==> config.mk <==
export PLATFORM = ihp-sg13g2
export DESIGN_NAME = rv32i_fetch_unit
export DESIGN_NICKNAME = d
export VERILOG_FILES = /design/src/rtl/rv32i_pkg.sv /design/src/rtl/fetch_fifo.sv /design/src/rtl/rv32i_fetch_unit.sv
export SDC_FILE = /design/constraint.sdc
export NUM_CORES = 1
export LEC_CHECK = 0
export ABC_CLOCK_PERIOD_IN_PS = 3600
export BUFFER_PORTS_ARGS = -buffer_cell sg13g2_buf_4
export CORE_ASPECT_RATIO = 2
export CORE_MARGIN = 17
export CORE_UTILIZATION = 50
export CTS_CLUSTER_DIAMETER = 40
export DETAILED_ROUTE_END_ITERATION = 8
export PLACE_DENSITY = 0.73
export SLEW_MARGIN = 0
export SYNTH_ARGS = -nofsm -noshare
export SYNTH_HDL_FRONTEND = slang
export SYNTH_SLANG_ARGS = --single-unit
==> constraint.sdc <==
create_clock -name i_clk -period 3.6 [get_ports i_clk]
set_input_delay 0.36 -clock i_clk [delete_from_list [all_inputs] [get_ports i_clk]]
set_output_delay 0.36 -clock i_clk [all_outputs]
set_load 0.01 [all_outputs]
==> src/rtl/rv32i_pkg.sv <==
// rtl/rv32i_pkg.sv - shared types and constants for the RV32I core
// Purpose: fetch queue entry type, the NOP encoding and the default reset PC.
package rv32i_pkg;

    localparam logic [31:0] INSN_NOP         = 32'h0000_0013;
    localparam logic [31:0] RESET_PC_DEFAULT = 32'h0000_0000;

    typedef struct packed {
        logic [31:0] pc;
        logic [31:0] instr;
    } fetch_entry_t;

endpackage

==> src/rtl/fetch_fifo.sv <==
// rtl/fetch_fifo.sv - in-order instruction queue for the fetch unit
// Purpose: DEPTH-entry FIFO of {pc, instr} with single-cycle flush.
// Ports:
//   clk, rst_n  clock, asynchronous active-low reset
//   push        write push_data at the tail
//   push_data   entry to store
//   pop         drop the head entry
//   flush       empty the queue (overrides push and pop)
//   occupancy   number of valid entries, 0..DEPTH
//   head        oldest entry; only meaningful when occupancy != 0
module fetch_fifo
    import rv32i_pkg::*;
#(
    parameter int DEPTH = 2,
    localparam int AW = $clog2(DEPTH)
) (
    input  logic         clk,
    input  logic         rst_n,
    input  logic         push,
    input  fetch_entry_t push_data,
    input  logic         pop,
    input  logic         flush,
    output logic [AW:0]  occupancy,
    output fetch_entry_t head
);

    fetch_entry_t  mem [DEPTH];
    logic [AW-1:0] wr_ptr;
    logic [AW-1:0] rd_ptr;
    logic [AW:0]   count;

    // DEPTH is a power of two, so the pointers wrap naturally.
    always_ff @(posedge clk or negedge rst_n) begin
        if (!rst_n) begin
            wr_ptr <= '0;
            rd_ptr <= '0;
            count  <= '0;
        end else if (flush) begin
            wr_ptr <= '0;
            rd_ptr <= '0;
            count  <= '0;
        end else begin
            if (push) wr_ptr <= wr_ptr + AW'(1);
            if (pop)  rd_ptr <= rd_ptr + AW'(1);
            count <= count + {{AW{1'b0}}, push} - {{AW{1'b0}}, pop};
        end
    end

    // When full, push and pop address the same slot: the head is read
    // combinationally this cycle before the write lands.
    always_ff @(posedge clk) begin
        if (push && !flush) mem[wr_ptr] <= push_data;
    end

    assign occupancy = count;
    assign head      = mem[rd_ptr];

endmodule

==> src/rtl/rv32i_fetch_unit.sv <==
// rtl/rv32i_fetch_unit.sv - RV32I instruction fetch front-end
// Purpose: owns the PC, issues word fetches, queues returned words and hands
// one {instr, pc} per cycle to decode; redirects flush queued and in-flight work.
// Optional feature macro: FETCH_MISALIGN_TRAP_EN (sticky misaligned-redirect flag).
// Ports:
//   i_clk, i_rst_n                      clock, asynchronous active-low reset
//   o_imem_req, o_imem_addr, i_imem_gnt  fetch request channel
//   i_imem_rvalid, i_imem_rdata          in-order fetch responses
//   i_redirect, i_redirect_pc            taken branch/jump target
//   o_instr_vld, i_instr_rdy             decode handshake
//   o_instr, o_instr_pc                  instruction word and its PC
//   o_misalign                           sticky misaligned-target flag
module rv32i_fetch_unit
    import rv32i_pkg::*;
#(
    parameter logic [31:0] RESET_PC = RESET_PC_DEFAULT,
    parameter int          DEPTH    = 2
) (
    input  logic        i_clk,
    input  logic        i_rst_n,
    output logic        o_imem_req,
    output logic [31:0] o_imem_addr,
    input  logic        i_imem_gnt,
    input  logic        i_imem_rvalid,
    input  logic [31:0] i_imem_rdata,
    input  logic        i_redirect,
    input  logic [31:0] i_redirect_pc,
    output logic        o_instr_vld,
    input  logic        i_instr_rdy,
    output logic [31:0] o_instr,
    output logic [31:0] o_instr_pc,
    output logic        o_misalign
);

    localparam int CW  = $clog2(DEPTH) + 1;
    localparam int CW1 = CW + 1;

    logic [31:0]  pc_q;
    logic [31:0]  rsp_pc_q;     // PC of the next non-dropped response
    logic [CW-1:0] outst_q;
    logic [CW-1:0] drop_q;
    logic [CW-1:0] occ;
    logic          started_q;   // keeps the request low until the first edge after reset
    logic          misalign_q;
    logic          credit;
    logic          grant;
    logic          push;
    logic          pop;
    logic [31:0]   target_pc;
    logic          target_misaligned;
    fetch_entry_t  head;
    fetch_entry_t  push_data;

    // The stored PC is always word aligned; the low bits only feed the flag.
    assign target_pc = i_redirect_pc & ~32'h3;
`ifdef FETCH_MISALIGN_TRAP_EN
    assign target_misaligned = |i_redirect_pc[1:0];
`else
    assign target_misaligned = 1'b0;
`endif

    // Credit counts in-flight requests as well as queued words so a
    // response always has a free slot waiting for it.
    assign credit      = ({1'b0, occ} + {1'b0, outst_q}) < CW1'(DEPTH);
    assign o_imem_req  = started_q && !misalign_q && credit;
    assign o_imem_addr = pc_q;
    assign grant       = o_imem_req && i_imem_gnt;

    assign o_instr_vld = (occ != '0);
    assign pop         = o_instr_vld && i_instr_rdy && !i_redirect;
    assign push        = i_imem_rvalid && (drop_q == '0) && !i_redirect;
    assign push_data   = '{pc: rsp_pc_q, instr: i_imem_rdata};

    always_ff @(posedge i_clk or negedge i_rst_n) begin
        if (!i_rst_n) begin
            pc_q       <= RESET_PC;
            rsp_pc_q   <= RESET_PC;
            outst_q    <= '0;
            drop_q     <= '0;
            started_q  <= 1'b0;
            misalign_q <= 1'b0;
        end else begin
            started_q <= 1'b1;
            outst_q   <= outst_q + CW'(grant) - CW'(i_imem_rvalid);
            if (i_redirect) begin
                // Everything granted up to and including this cycle is stale.
                pc_q       <= target_pc;
                rsp_pc_q   <= target_pc;
                drop_q     <= outst_q + CW'(grant) - CW'(i_imem_rvalid);
                misalign_q <= target_misaligned;
            end else begin
                if (grant) pc_q <= pc_q + 32'd4;
                if (i_imem_rvalid) begin
                    if (drop_q != '0) drop_q <= drop_q - CW'(1);
                    else              rsp_pc_q <= rsp_pc_q + 32'd4;
                end
            end
        end
    end

    fetch_fifo #(.DEPTH(DEPTH)) u_fifo (
        .clk       (i_clk),
        .rst_n     (i_rst_n),
        .push      (push),
        .push_data (push_data),
        .pop       (pop),
        .flush     (i_redirect),
        .occupancy (occ),
        .head      (head)
    );

    assign o_instr    = o_instr_vld ? head.instr : INSN_NOP;
    assign o_instr_pc = o_instr_vld ? head.pc    : 32'h0;
    assign o_misalign = misalign_q;

endmodule
==> impl_results.md, run 1 <==
- Status: complete, but fails checks
- Violations in the final reports: fanout limit
- Pre-Repair DR Iteration Count: 4
- Fin. Hold Viols: 0
- Sequential fraction of the synthesis area: 0.525
- Gr usage total: 0.0841
- Slew headroom: 0.819
- Setup crit end: o_instr[7]
- Residual DRC: 0
- Area of the multi-input gates: 7320 sq um
- Worst path slowest cell: nor2_1
- Clock Skew: 0.00712 ns
- Critical path arrival: roughly 1.8 ns
- CP max stage delay: 0.32 ns
- R2r startpoint: rsp_pc_q[4]$_DFFE_PN0P_
- WP data required: 3.24 ns
- Cts repair resizes: 0
- Sequential Power Share: 0.557
- Largest family of logic cells by synthesized area: multiplexers
- Die Ht: a little over 300 microns
- Gpl congestion: 0.510
- Max-fanout violation count: 1
- Power Internal: 6070 uW
- Most common cell after layout, fill and taps aside: dfrbpq_1
- Die Width: 168 microns
- P_sw: 1500 uW
- WL per Instance: 25.3 microns
- Synth unique cells: 36
- Max rail drop VDD: approximately 14 mV
- FP Rows: 70
- Via/cell ratio: 5.61
- Total power per unit cell area: 340 nW/um^2
- Mapped Cells: 899
- Well Taps: 0
- CTS buffer count: 49
- Cell Count, Final, Fillers Out: 1236
- Post-route ant nets: 0
- Slew Limit Fails: 0
- Setup Buffers After CTS: 0
- Placed wire-length estimate: 24600 microns
- CTS H-tree depth: 5
- RSZ-0062 raised after global routing: no
- Crit-path most repeated cell: buf_1
- Combinational power share: 0.183
- Final setup vio count: 0
- Worst slew pin tran: 0.453 ns
- Leakage power: around 0.97 uW
- Avg Inst Size Synth: 20.0 sq um
- Cell Area, Synth: 18000 sq um
- CP startpoint kind: flip-flop
- Fmax: 0.465 GHz
- Initial antenna violation count: 0
- Reg2Reg Depth: 7
- CTS tree: built
- Main synth FF type: dfrbpq_1
- Die ar.: 50900 sq um
- Setup TNS: 0 ns
- Hold Startpoint: i_redirect_pc[29]
- Final WS setup: 1.45 ns
- Post-synthesis mux area share: 0.167
- Crit path depth: 7
- Hold Crit Class: input port to flip-flop
- FF+latch count, synth: a little under 200
- # diodes: 0
- Routed via count: 6931
- Min Clock Period, post-route: ~2.2 ns
- First-pass GRT wire length: 49600 microns
- Max cap viols: 0
- IO Pins: 169
- Nets: 1307
- Starting Density: 0.508
- Dpl ws: 1.47 ns
- Total wire length: roughly 31000 microns
- CP Class: flip-flop to output pin
- Setup slack on the worst flop-to-flop path: between 1.5 and 2 ns
- 1st-iter DRT viols: 289
- Part of the power in the clock network: 0.260
- Compound-cell area share of the yosys netlist: 0.0540
- Clock Tree Buf Depth: 3
- DP Cell Count: between 1000 and 1500
- Buf/Inv on CP: 5
- # port buffers: between 150 and 200
- Hold_buf cts: 0
- Sink Count: 193
- CTS root buf: buf_8
- Post-synthesis simple-gate area fraction: 0.147
- Reg2reg end: rsp_pc_q[25]$_DFFE_PN0P_
- Sw frac: 0.198
- Most frequent cells in the layout: 193 x dfrbpq_1, 166 x mux2_1, 161 x buf_4, 125 x tiehi, 79 x nand2_1
- Sequential cell area: 9450 sq um
- Core footprint: around 35000 sq um
- CP Max Fanout: 8
- Later-pin clock latency in the skew report: roughly 0.37 ns
- Synth warn: 1
- Total grt overflow: 0
- Critical Path End Type: output pin
- Clock-pin transition on the worst setup and hold timing paths: 0.03 ns
- Worst Setup SP: u_fifo.occupancy[1]$_DFF_PN0_
- Synthesis-to-layout area growth: 23.8%
- Vias in the first global route: 7428
- Share of cells above drive strength 1: 0.185
- Crit path max-delay family: buffers and inverters
- # fillers: 1798
- CP Cell Sequence: nor2_1, buf_1, buf_1, buf_1, buf_1, a21oi_1, buf_4
- Largest net degree at the start of global routing: 17
- Final period utilization: 0.597
- Post-synthesis xor/xnor area fraction: 0.0379
==> synth_stat cells (2+ instances only) <==
cell type	n	share of area
nand2_1	79	0.032
a221oi_1	7	0.0056
buf_4	16	0.013
buf_2	11	0.0055
nor2_2	2	0.0012
nand4_1	29	0.018
nand3_1	20	0.010
nor4_1	7	0.0042
or2_1	7	0.0035
and3_1	8	0.0056
o21ai_1	6	0.0030
nor4_2	5	0.0060
a21oi_2	2	0.0016
nor3_1	8	0.0040
nor3_2	3	0.0027
and2_1	11	0.0055
a21o_1	7	0.0049
buf_1	35	0.014
and4_1	8	0.0064
mux2_1	166	0.17
xnor2_1	36	0.029
and4_2	3	0.0027
a21oi_1	77	0.039
nor2_1	22	0.0089
nand2b_1	66	0.033
dfrbpq_1	193	0.52
xor2_1	11	0.0089
nor2b_1	3	0.0015
buf_8	19	0.025
inv_1	26	0.0079
==> area by class of cell <==
class | count | area share
Clock buffer | 49 | 0.0675
Clock inverter | 1 | 0.000244
Inverter | 26 | 0.00635
Multi-Input combinational cell | 596 | 0.328
Sequential cell | 193 | 0.424
Tie cell | 130 | 0.0423
Timing Repair Buffer | 241 | 0.131
==> kinds of logic (layout without fill, tap and decap cells) <==
family / Yosys count / in the layout
AND/OR/NAND/NOR: 284 / 284
flip-flops: 193 / 193
multiplexers: 166 / 166
buffers and inverters: 108 / 317
AO/OA/AOI/OAI: 99 / 99
XOR/XNOR: 47 / 47
other: 2 / 130
==> worst register-to-register path, stage by stage, from the launching register on <==
cell	delay (ns)
dfrbpq_1	0.25
nand4_1	0.30
nor4_2	0.37
buf_1	0.21
buf_1	0.19
nand4_1	0.18
xnor2_1	0.13
mux2_1	0.12
==> registers in the layout, indices dropped and copies added (netlist names) <==
register          flops
outst_q               2
u_fifo.rd_ptr         1
u_fifo.mem          124
u_fifo.occupancy      2
started_q             1
rsp_pc_q             30
o_imem_addr          30
u_fifo.wr_ptr         1
drop_q                2
==> worst min-delay path by stage <==
stage | endpoint | slack (ns) | cells past startpoint
CTS | o_imem_addr[29]$_DFFE_PN0P_ | 0.13 | 3
detailed placement | u_fifo.mem[1][57]$_DFFE_PP_ | 0.31 | 1
global placement | u_fifo.mem[1][26]$_DFFE_PP_ | 0.31 | 1
floorplan | u_fifo.mem[1][62]$_DFFE_PP_ | 0.30 | 1
global route | u_fifo.mem[0][10]$_DFFE_PP_ | 0.13 | 2
finish | o_imem_addr[29]$_DFFE_PN0P_ | 0.16 | 3
==> metrics by stage <==
step | utilization | area (sq um) | hold WS, ns | total power [uW]
2_1_floorplan | - | 18900 | 0.299 | 5170
3_3_place_gp | 0.586 | 20800 | 0.308 | 5600
3_5_place_dp | 0.586 | 20800 | 0.310 | 5650
4_1_cts | 0.629 | 22300 | 0.132 | 7630
5_1_grt | 0.629 | 22300 | 0.126 | 7910
6_report | 0.629 | 22300 | 0.163 | 7570
==> metal layers <==
metal   up-vias  global-route usage  wire (microns)
Metal1     3791                   -               -
Metal3       99               0.127           13400
Metal4        0                   0             766
Metal2     3041               0.218           17000
Metal5        -                   0               0
==> power groups by stage <==
stage                     registers, uW  clock network, uW  logic, uW
final                              4220               1970       1380
after global routing               4290               2080       1540
after CTS                          4230               1990       1410
after detailed placement           4250                  0       1390
after global placement             4230                  0       1370
after floorplan                    4130                  0       1030
No activity file was read; power rests on OpenSTA's default activity.
==> run 2: changes to the inputs <==
- ABC_CLOCK_PERIOD_IN_PS: 3600 -> 1700
- PLACE_DENSITY: 0.73 -> 0.76
- clock period: 3.6 -> 1.7 ns (I/O delays scaled with it)
==> run 2 against run 1 <==
Net effect: the flow still finishes with violations (fanout limit); total power grew 110%; non-clock buffer count increased by 87; critical path depth unchanged; clock power increased by 110%; routed wire length rose by 8.1%; global-route usage up 0.60 points; cell count grew 7.0%; combinational power rose by 130%; sequential share of layout area fell by 2.4 points; critical endpoint is now rsp_pc_q[25]$_DFFE_PN0P_; highest routed layer unchanged.
==> impl_results.md, run 2 (synthesized netlist as in run 1, its figures left out) <==
- Gr usage total: 0.0901 (+0.00600)
- Critical path arrival: 1.84 ns (+0.05 ns)
- CTS tree: built
- Worst path slowest cell: nand4_1
- Starting Density: 0.508 (unchanged)
- Area of the multi-input gates: 7320 sq um (unchanged)
- Share of cells above drive strength 1: 0.191 (+0.00596)
- Setup Buffers After CTS: 0 (unchanged)
- 1st-iter DRT viols: 360 (+25%)
- CTS H-tree depth: 5 (unchanged)
- Setup slack on the worst flop-to-flop path: 0.11 ns (-1.63 ns)
- Vias in the first global route: 7772 (+4.6%)
- Min Clock Period, post-route: around 1.6 ns
- Hold Crit Class: input port to flip-flop
- Largest net degree at the start of global routing: 17 (unchanged)
- Max-fanout violation count: 1 (unchanged)
- Initial antenna violation count: 0 (unchanged)
- Via/cell ratio: 5.55 (-1.0%)
- Wl on Metal2: 19200 microns (+13%)
- CP max stage delay: 0.27 ns (-0.05 ns)
- CP Cell Sequence: nand4_1, nor4_2, buf_2, buf_2, nand4_1, xnor2_1, mux2_1
- Critical Path End Type: flip-flop
- Sink Count: 193 (unchanged)
- Nets: 1394 (+6.7%)
- RSZ-0062 raised after global routing: no
- Residual DRC: 0 (unchanged)
- Die Ht: 302 microns (unchanged)
- Setup TNS: 0 ns (unchanged)
- # port buffers: 161 (unchanged)
- Die Width: 168 microns (unchanged)
- # diodes: 0 (unchanged)
- Max FFs per register: 124 (unchanged)
- # fillers: 1607 (-11%)
- Design Area, Final: 23600 sq um (+5.9%)
- Gpl congestion: 0.514 (+0.88%)
- CP Max Fanout: 8 (unchanged)
- IO Pins: 169 (unchanged)
- CP startpoint kind: flip-flop
- Most common cell after layout, fill and taps aside: dfrbpq_1
- Pre-Repair DR Iteration Count: 5 (+1)
- Clock Tree Buf Depth: 3 (unchanged)
- Metal3 routed WL: 13800 microns (+2.8%)
- Violations in the final reports: fanout limit
- FP Rows: 70 (unchanged)
- CP Class: flip-flop to flip-flop
- Slew Limit Fails: 0 (unchanged)
- Final period utilization: 0.934
- Fmax: 0.630 GHz
- Total power per unit cell area: 688 nW/um^2 (+100%)
- Leakage power: 0.937 uW (-3.7%)
- Total wire length: 33800 microns (+8.1%)
- Clock Skew: 0.00865 ns (+0.00153 ns)
- Top reg by flops: u_fifo.mem
- Max rail drop VDD: 9.89 mV (-32%)
- Sequential cell area: 9450 sq um (unchanged)
- Synthesis-to-layout area growth: 31.1%
- Max cap viols: 0 (unchanged)
- Clock-pin transition on the worst setup and hold timing paths: 0.03 ns (about the same)
- Total grt overflow: 0 (unchanged)
- Final setup vio count: 0 (unchanged)
- Later-pin clock latency in the skew report: 0.37 ns (about the same)
- CTS buffer count: 49 (unchanged)
- Die ar.: 50900 sq um (unchanged)
- Placed wire-length estimate: 26000 microns (+5.5%)
- Well Taps: 0 (unchanged)
- WL per Instance: 25.5 microns (+1.0%)
- Slew headroom: 0.867 (+0.0482)
- Most frequent cells in the layout: 193 x dfrbpq_1, 166 x mux2_1, 164 x buf_4, 125 x tiehi, 79 x nand2_1
- Worst slew pin tran: 0.333 ns (-0.121 ns)
- Post-route ant nets: 0 (unchanged)
- CTS root buf: buf_8
- Overall power: 16200 uW (+110%)
- Metal4 WL: 782 microns (+2.1%)
- First-pass GRT wire length: 52700 microns (+6.2%)
- Routed via count: 7343 (+5.9%)
- Placement Cell Area: 21100 sq um (+1.4%)
- Fin. Hold Viols: 0 (unchanged)
- Core footprint: 35400 sq um (unchanged)
- WP data required: 1.95 ns (-1.29 ns)
- Status: complete, but fails checks
## run 2: routing by layer
metal,share of wire,up-vias,GRT usage
Metal1,-,3968,-
Metal2,0.57,3250,0.243
Metal3,0.41,125,0.128
Metal4,0.023,0,0.00157
Metal5,0,-,0
## run 2: worst paths after layout
kind                                              from                          end  depth (start not counted)
max reg2reg                    rsp_pc_q[4]$_DFFE_PN0P_     rsp_pc_q[25]$_DFFE_PN0P_                          7
max                            rsp_pc_q[4]$_DFFE_PN0P_     rsp_pc_q[25]$_DFFE_PN0P_                          7
min                                      i_imem_rvalid         outst_q[1]$_DFF_PN0_                          3
min in group asynchronous                      i_rst_n  o_imem_addr[26]$_DFFE_PN0P_                          2
min reg2reg                u_fifo.mem[1][60]$_DFFE_PP_  u_fifo.mem[1][60]$_DFFE_PP_                          1
max in group asynchronous                      i_rst_n   o_imem_addr[8]$_DFFE_PN0P_                          4
## run 2: critical path: cells and delay by family (launching register included)
| kind | cells | cell delay [ns] |
|---|---|---|
| xor gates and xnor gates | 1 | 0.14 |
| buffers and inverters | 2 | 0.31 |
| DFF | 1 | 0.24 |
| muxes | 1 | 0.12 |
| and+or+nand+nor | 3 | 0.65 |
## run 2: report_power, final
group	total (uW)	internal (uW)	switching, uW
logic	3150	1900	1250
registers	8930	8300	633
clock network	4160	2790	1360
## run 2: cell type report
| class | instances | area share |
|---|---|---|
| multi-input cells | 596 | 0.310 |
| inverters | 26 | 0.00599 |
| clock inverters | 1 | 0.000231 |
| clock buffers | 49 | 0.0637 |
| repair buffers | 328 | 0.180 |
| tie cells | 130 | 0.0400 |
| flip-flops and latches | 193 | 0.400 |
## run 2: repair_timing
action / in CTS / in global routing
hold endpoints to repair: 124 / 0
hold buffers: 63 / 0
setup endpoints to repair: 0 / 3
resized for setup: 0 / 1
## run 2: through the flow
step | util | hold WS, ns | cells | setup WS (ns)
3_5_place_dp | 0.595 | 0.310 | 1210 | 0.134
6_report | 0.666 | 0.0544 | 1323 | 0.112
2_1_floorplan | - | 0.267 | 1027 | 0.436
3_3_place_gp | 0.595 | 0.308 | 1210 | 0.200
5_1_grt | 0.666 | 0.0335 | 1323 | 0.00655
4_1_cts | 0.666 | 0.0293 | 1323 | 0.102
==> run 3: changes to the inputs <==
- CORE_UTILIZATION: 50 -> 40
- PLACE_DENSITY: 0.76 -> not set
==> run 3 against run 2 <==
Net effect: the flow still finishes with violations (fanout limit); maximum frequency rose by 5.3%; core utilization fell by 14 points; clock skew fell by 0.0021 ns; worst setup slack improved by 0.080 ns; flip-flop and latch count did not move; routed wire length barely moved; non-clock buffer count fell by 57; final area fell by 1.1%.
==> impl_results.md, run 3 (synthesized netlist as in run 1, its figures left out) <==
- Status: complete, but fails checks
- Violations in the final reports: fanout limit
- Post-route ant nets: 0 (unchanged)
- Die ar.: 61500 sq um (+21%)
- Setup TNS: 0 ns (unchanged)
- CP Cell Sequence: buf_2, buf_1, buf_1, nand2_1, a21oi_1, buf_4
- Total power per unit cell area: 762 nW/um^2 (+11%)
- Most frequent cells in the layout: 193 x dfrbpq_1, 166 x mux2_1, 163 x buf_4, 125 x tiehi, 89 x buf_1
- Die Ht: 334 microns (+10%)
- Min Clock Period, post-route: 1.51 ns (-0.0804 ns)
- Placed wire-length estimate: 26600 microns (+2.4%)
- Worst slew pin tran: 0.351 ns (+0.0188 ns)
- # port buffers: 161 (unchanged)
- Clock Tree Buf Depth: 3 (unchanged)
- Vias in the first global route: 7454 (-4.1%)
- Total grt overflow: 0 (unchanged)
- Most common cell after layout, fill and taps aside: dfrbpq_1
- Crit path depth: 6 (-1)
- DP Cell Count: 1216 (+0.50%)
- Starting Density: 0.408 (-0.100)
- WP data required: 1.53 ns (-0.42 ns)
- Nets: 1337 (-4.1%)
- Largest net degree at the start of global routing: 17 (unchanged)
- Crit path max-delay family: buffers and inverters
- Synthesis-to-layout area growth: 29.6%
- Final setup vio count: 0 (unchanged)
- RSZ-0062 raised after global routing: no
- CTS root buf: buf_16
- Setup Buffers After CTS: 0 (unchanged)
- Hold WS: 0.0601 ns (+0.00565 ns)
- Reg2Reg Depth: 7 (unchanged)
- Hold Crit Class: input port to flip-flop
- Slew Limit Fails: 0 (unchanged)
- CP max stage delay: 0.24 ns (-0.03 ns)
- Clock Skew: 0.00652 ns (-0.00213 ns)
- Leakage power: 1.48 uW (+58%)
- Worst path slowest cell: dfrbpq_1
- # diodes: 0 (unchanged)
- Critical path arrival: 1.34 ns (-0.50 ns)
- WL per Instance: 26.6 microns (+4.4%)
- Hold Path Sink: o_imem_addr[29]$_DFFE_PN0P_
- Residual DRC: 0 (unchanged)
- Crit-path most repeated cell: buf_1
- R2r startpoint: rsp_pc_q[4]$_DFFE_PN0P_
- Routed via count: 7037 (-4.2%)
- Max FFs per register: 124 (unchanged)
- Setup slack on the worst flop-to-flop path: 0.21 ns (+0.10 ns)
- Gpl congestion: 0.507 (-1.4%)
- Cell Count, Final, Fillers Out: 1266 (-4.3%)
- Die Width: 184 microns (+9.4%)
- Pre-Repair DR Iteration Count: 4 (-1)
- Max rail drop VDD: 6.01 mV (-39%)
- Later-pin clock latency in the skew report: 0.30 ns (-0.07 ns)
- Top reg by flops: u_fifo.mem
- Reg2reg end: rsp_pc_q[25]$_DFFE_PN0P_
- Max cap viols: 0 (unchanged)
- CP Max Fanout: 8 (unchanged)
- Share of cells above drive strength 1: 0.197 (+0.00545)
- Overall power: 17800 uW (+9.5%)
- Max-fanout violation count: 1 (unchanged)
- CTS H-tree depth: 5 (unchanged)
- Sink Count: 193 (unchanged)
- Total wire length: 33700 microns (about the same)
- 1st-iter DRT viols: 264 (-27%)
- # fillers: 2404 (+50%)
- Fmax: 0.663 GHz (+5.3%)
- Final period utilization: 0.887 (-0.0473)
- Well Taps: 0 (unchanged)
- Core footprint: 44200 sq um (+25%)
- Hold path cells: 3 (unchanged)
- Initial antenna violation count: 0 (unchanged)
- IO Pins: 169 (unchanged)
- Buf/Inv on CP: 4 (+2)
- Clock-pin transition on the worst setup and hold timing paths: 0.02 ns (about the same)
- Critical Path End Type: output pin
- CTS tree: built
- Via/cell ratio: 5.56 (+0.15%)
- First-pass GRT wire length: 51600 microns (-1.9%)
- CTS buffer count: 49 (unchanged)
- Hold Startpoint: i_redirect_pc[29]
- FP Rows: 78 (+11%)
- CP startpoint kind: flip-flop
- Fin. Hold Viols: 0 (unchanged)
- CP Class: flip-flop to output pin
- Gr usage total: 0.0742 (-0.0159)
- Slew headroom: 0.860 (-0.00752)
-- run 3: worst register-to-register path: cells and delay by family, from the launching register on --
kind / cells / stage delay, ns
AND/OR/NAND/NOR: 3 / 0.52
buffers and inverters: 2 / 0.34
flip-flops: 1 / 0.25
XOR/XNOR: 1 / 0.14
multiplexers: 1 / 0.12
-- run 3: worst max path at each step --
stage,start,endpoint,slack (ns)
after global routing,u_fifo.rd_ptr$_DFFE_PN0P_,o_instr[25],0.006
after detailed placement,i_imem_rvalid,u_fifo.mem[0][6]$_DFFE_PP_,0.16
final,u_fifo.rd_ptr$_DFFE_PN0P_,o_instr[22],0.19
after CTS,u_fifo.rd_ptr$_DFFE_PN0P_,o_instr[30],0.12
after global placement,i_imem_rvalid,u_fifo.mem[0][8]$_DFFE_PP_,0.19
after floorplan,o_imem_addr[7]$_DFFE_PN0P_,o_imem_addr[23]$_DFFE_PN0P_,0.44
-- run 3: through the flow --
step	util	worst slack (ns)	instance area, sq um
6_report	0.529	0.192	23300
5_1_grt	0.529	0.00637	23300
4_1_cts	0.529	0.124	23300
3_5_place_dp	0.478	0.161	21100
3_3_place_gp	0.478	0.190	21100
2_1_floorplan	-	0.436	18900
-- run 3: cell type report --
| type | instances | area, sq um | share of cell area |
|---|---|---|---|
| tie cells | 130 | 943 | 0.0404 |
| clock inverters | 1 | 5.44 | 0.000233 |
| repair buffers | 271 | 3260 | 0.139 |
| inverters | 26 | 142 | 0.00606 |
| clock buffers | 49 | 2220 | 0.0952 |
| multi-input cells | 596 | 7320 | 0.314 |
| flip-flops and latches | 193 | 9450 | 0.405 |
-- run 3: repair_timing --
item,in CTS,in global routing
gates resized for setup,1,0
setup endpoints to repair,20,0
hold buffers,0,0
-- run 3: per-layer routing --
layer   vias up  wire length [microns]  GRT usage
Metal1     3850                      -          -
Metal2     3131                  19500      0.196
Metal3       56                  13800      0.109
Metal4        0                    451    0.00135
Metal5        -                      0          0
-- run 3: report_power, final --
group | internal (uW) | switching, uW
Combinational | 1840 | 1220
Sequential | 8310 | 626
Clock | 4170 | 1620
Total | 14300 | 3460
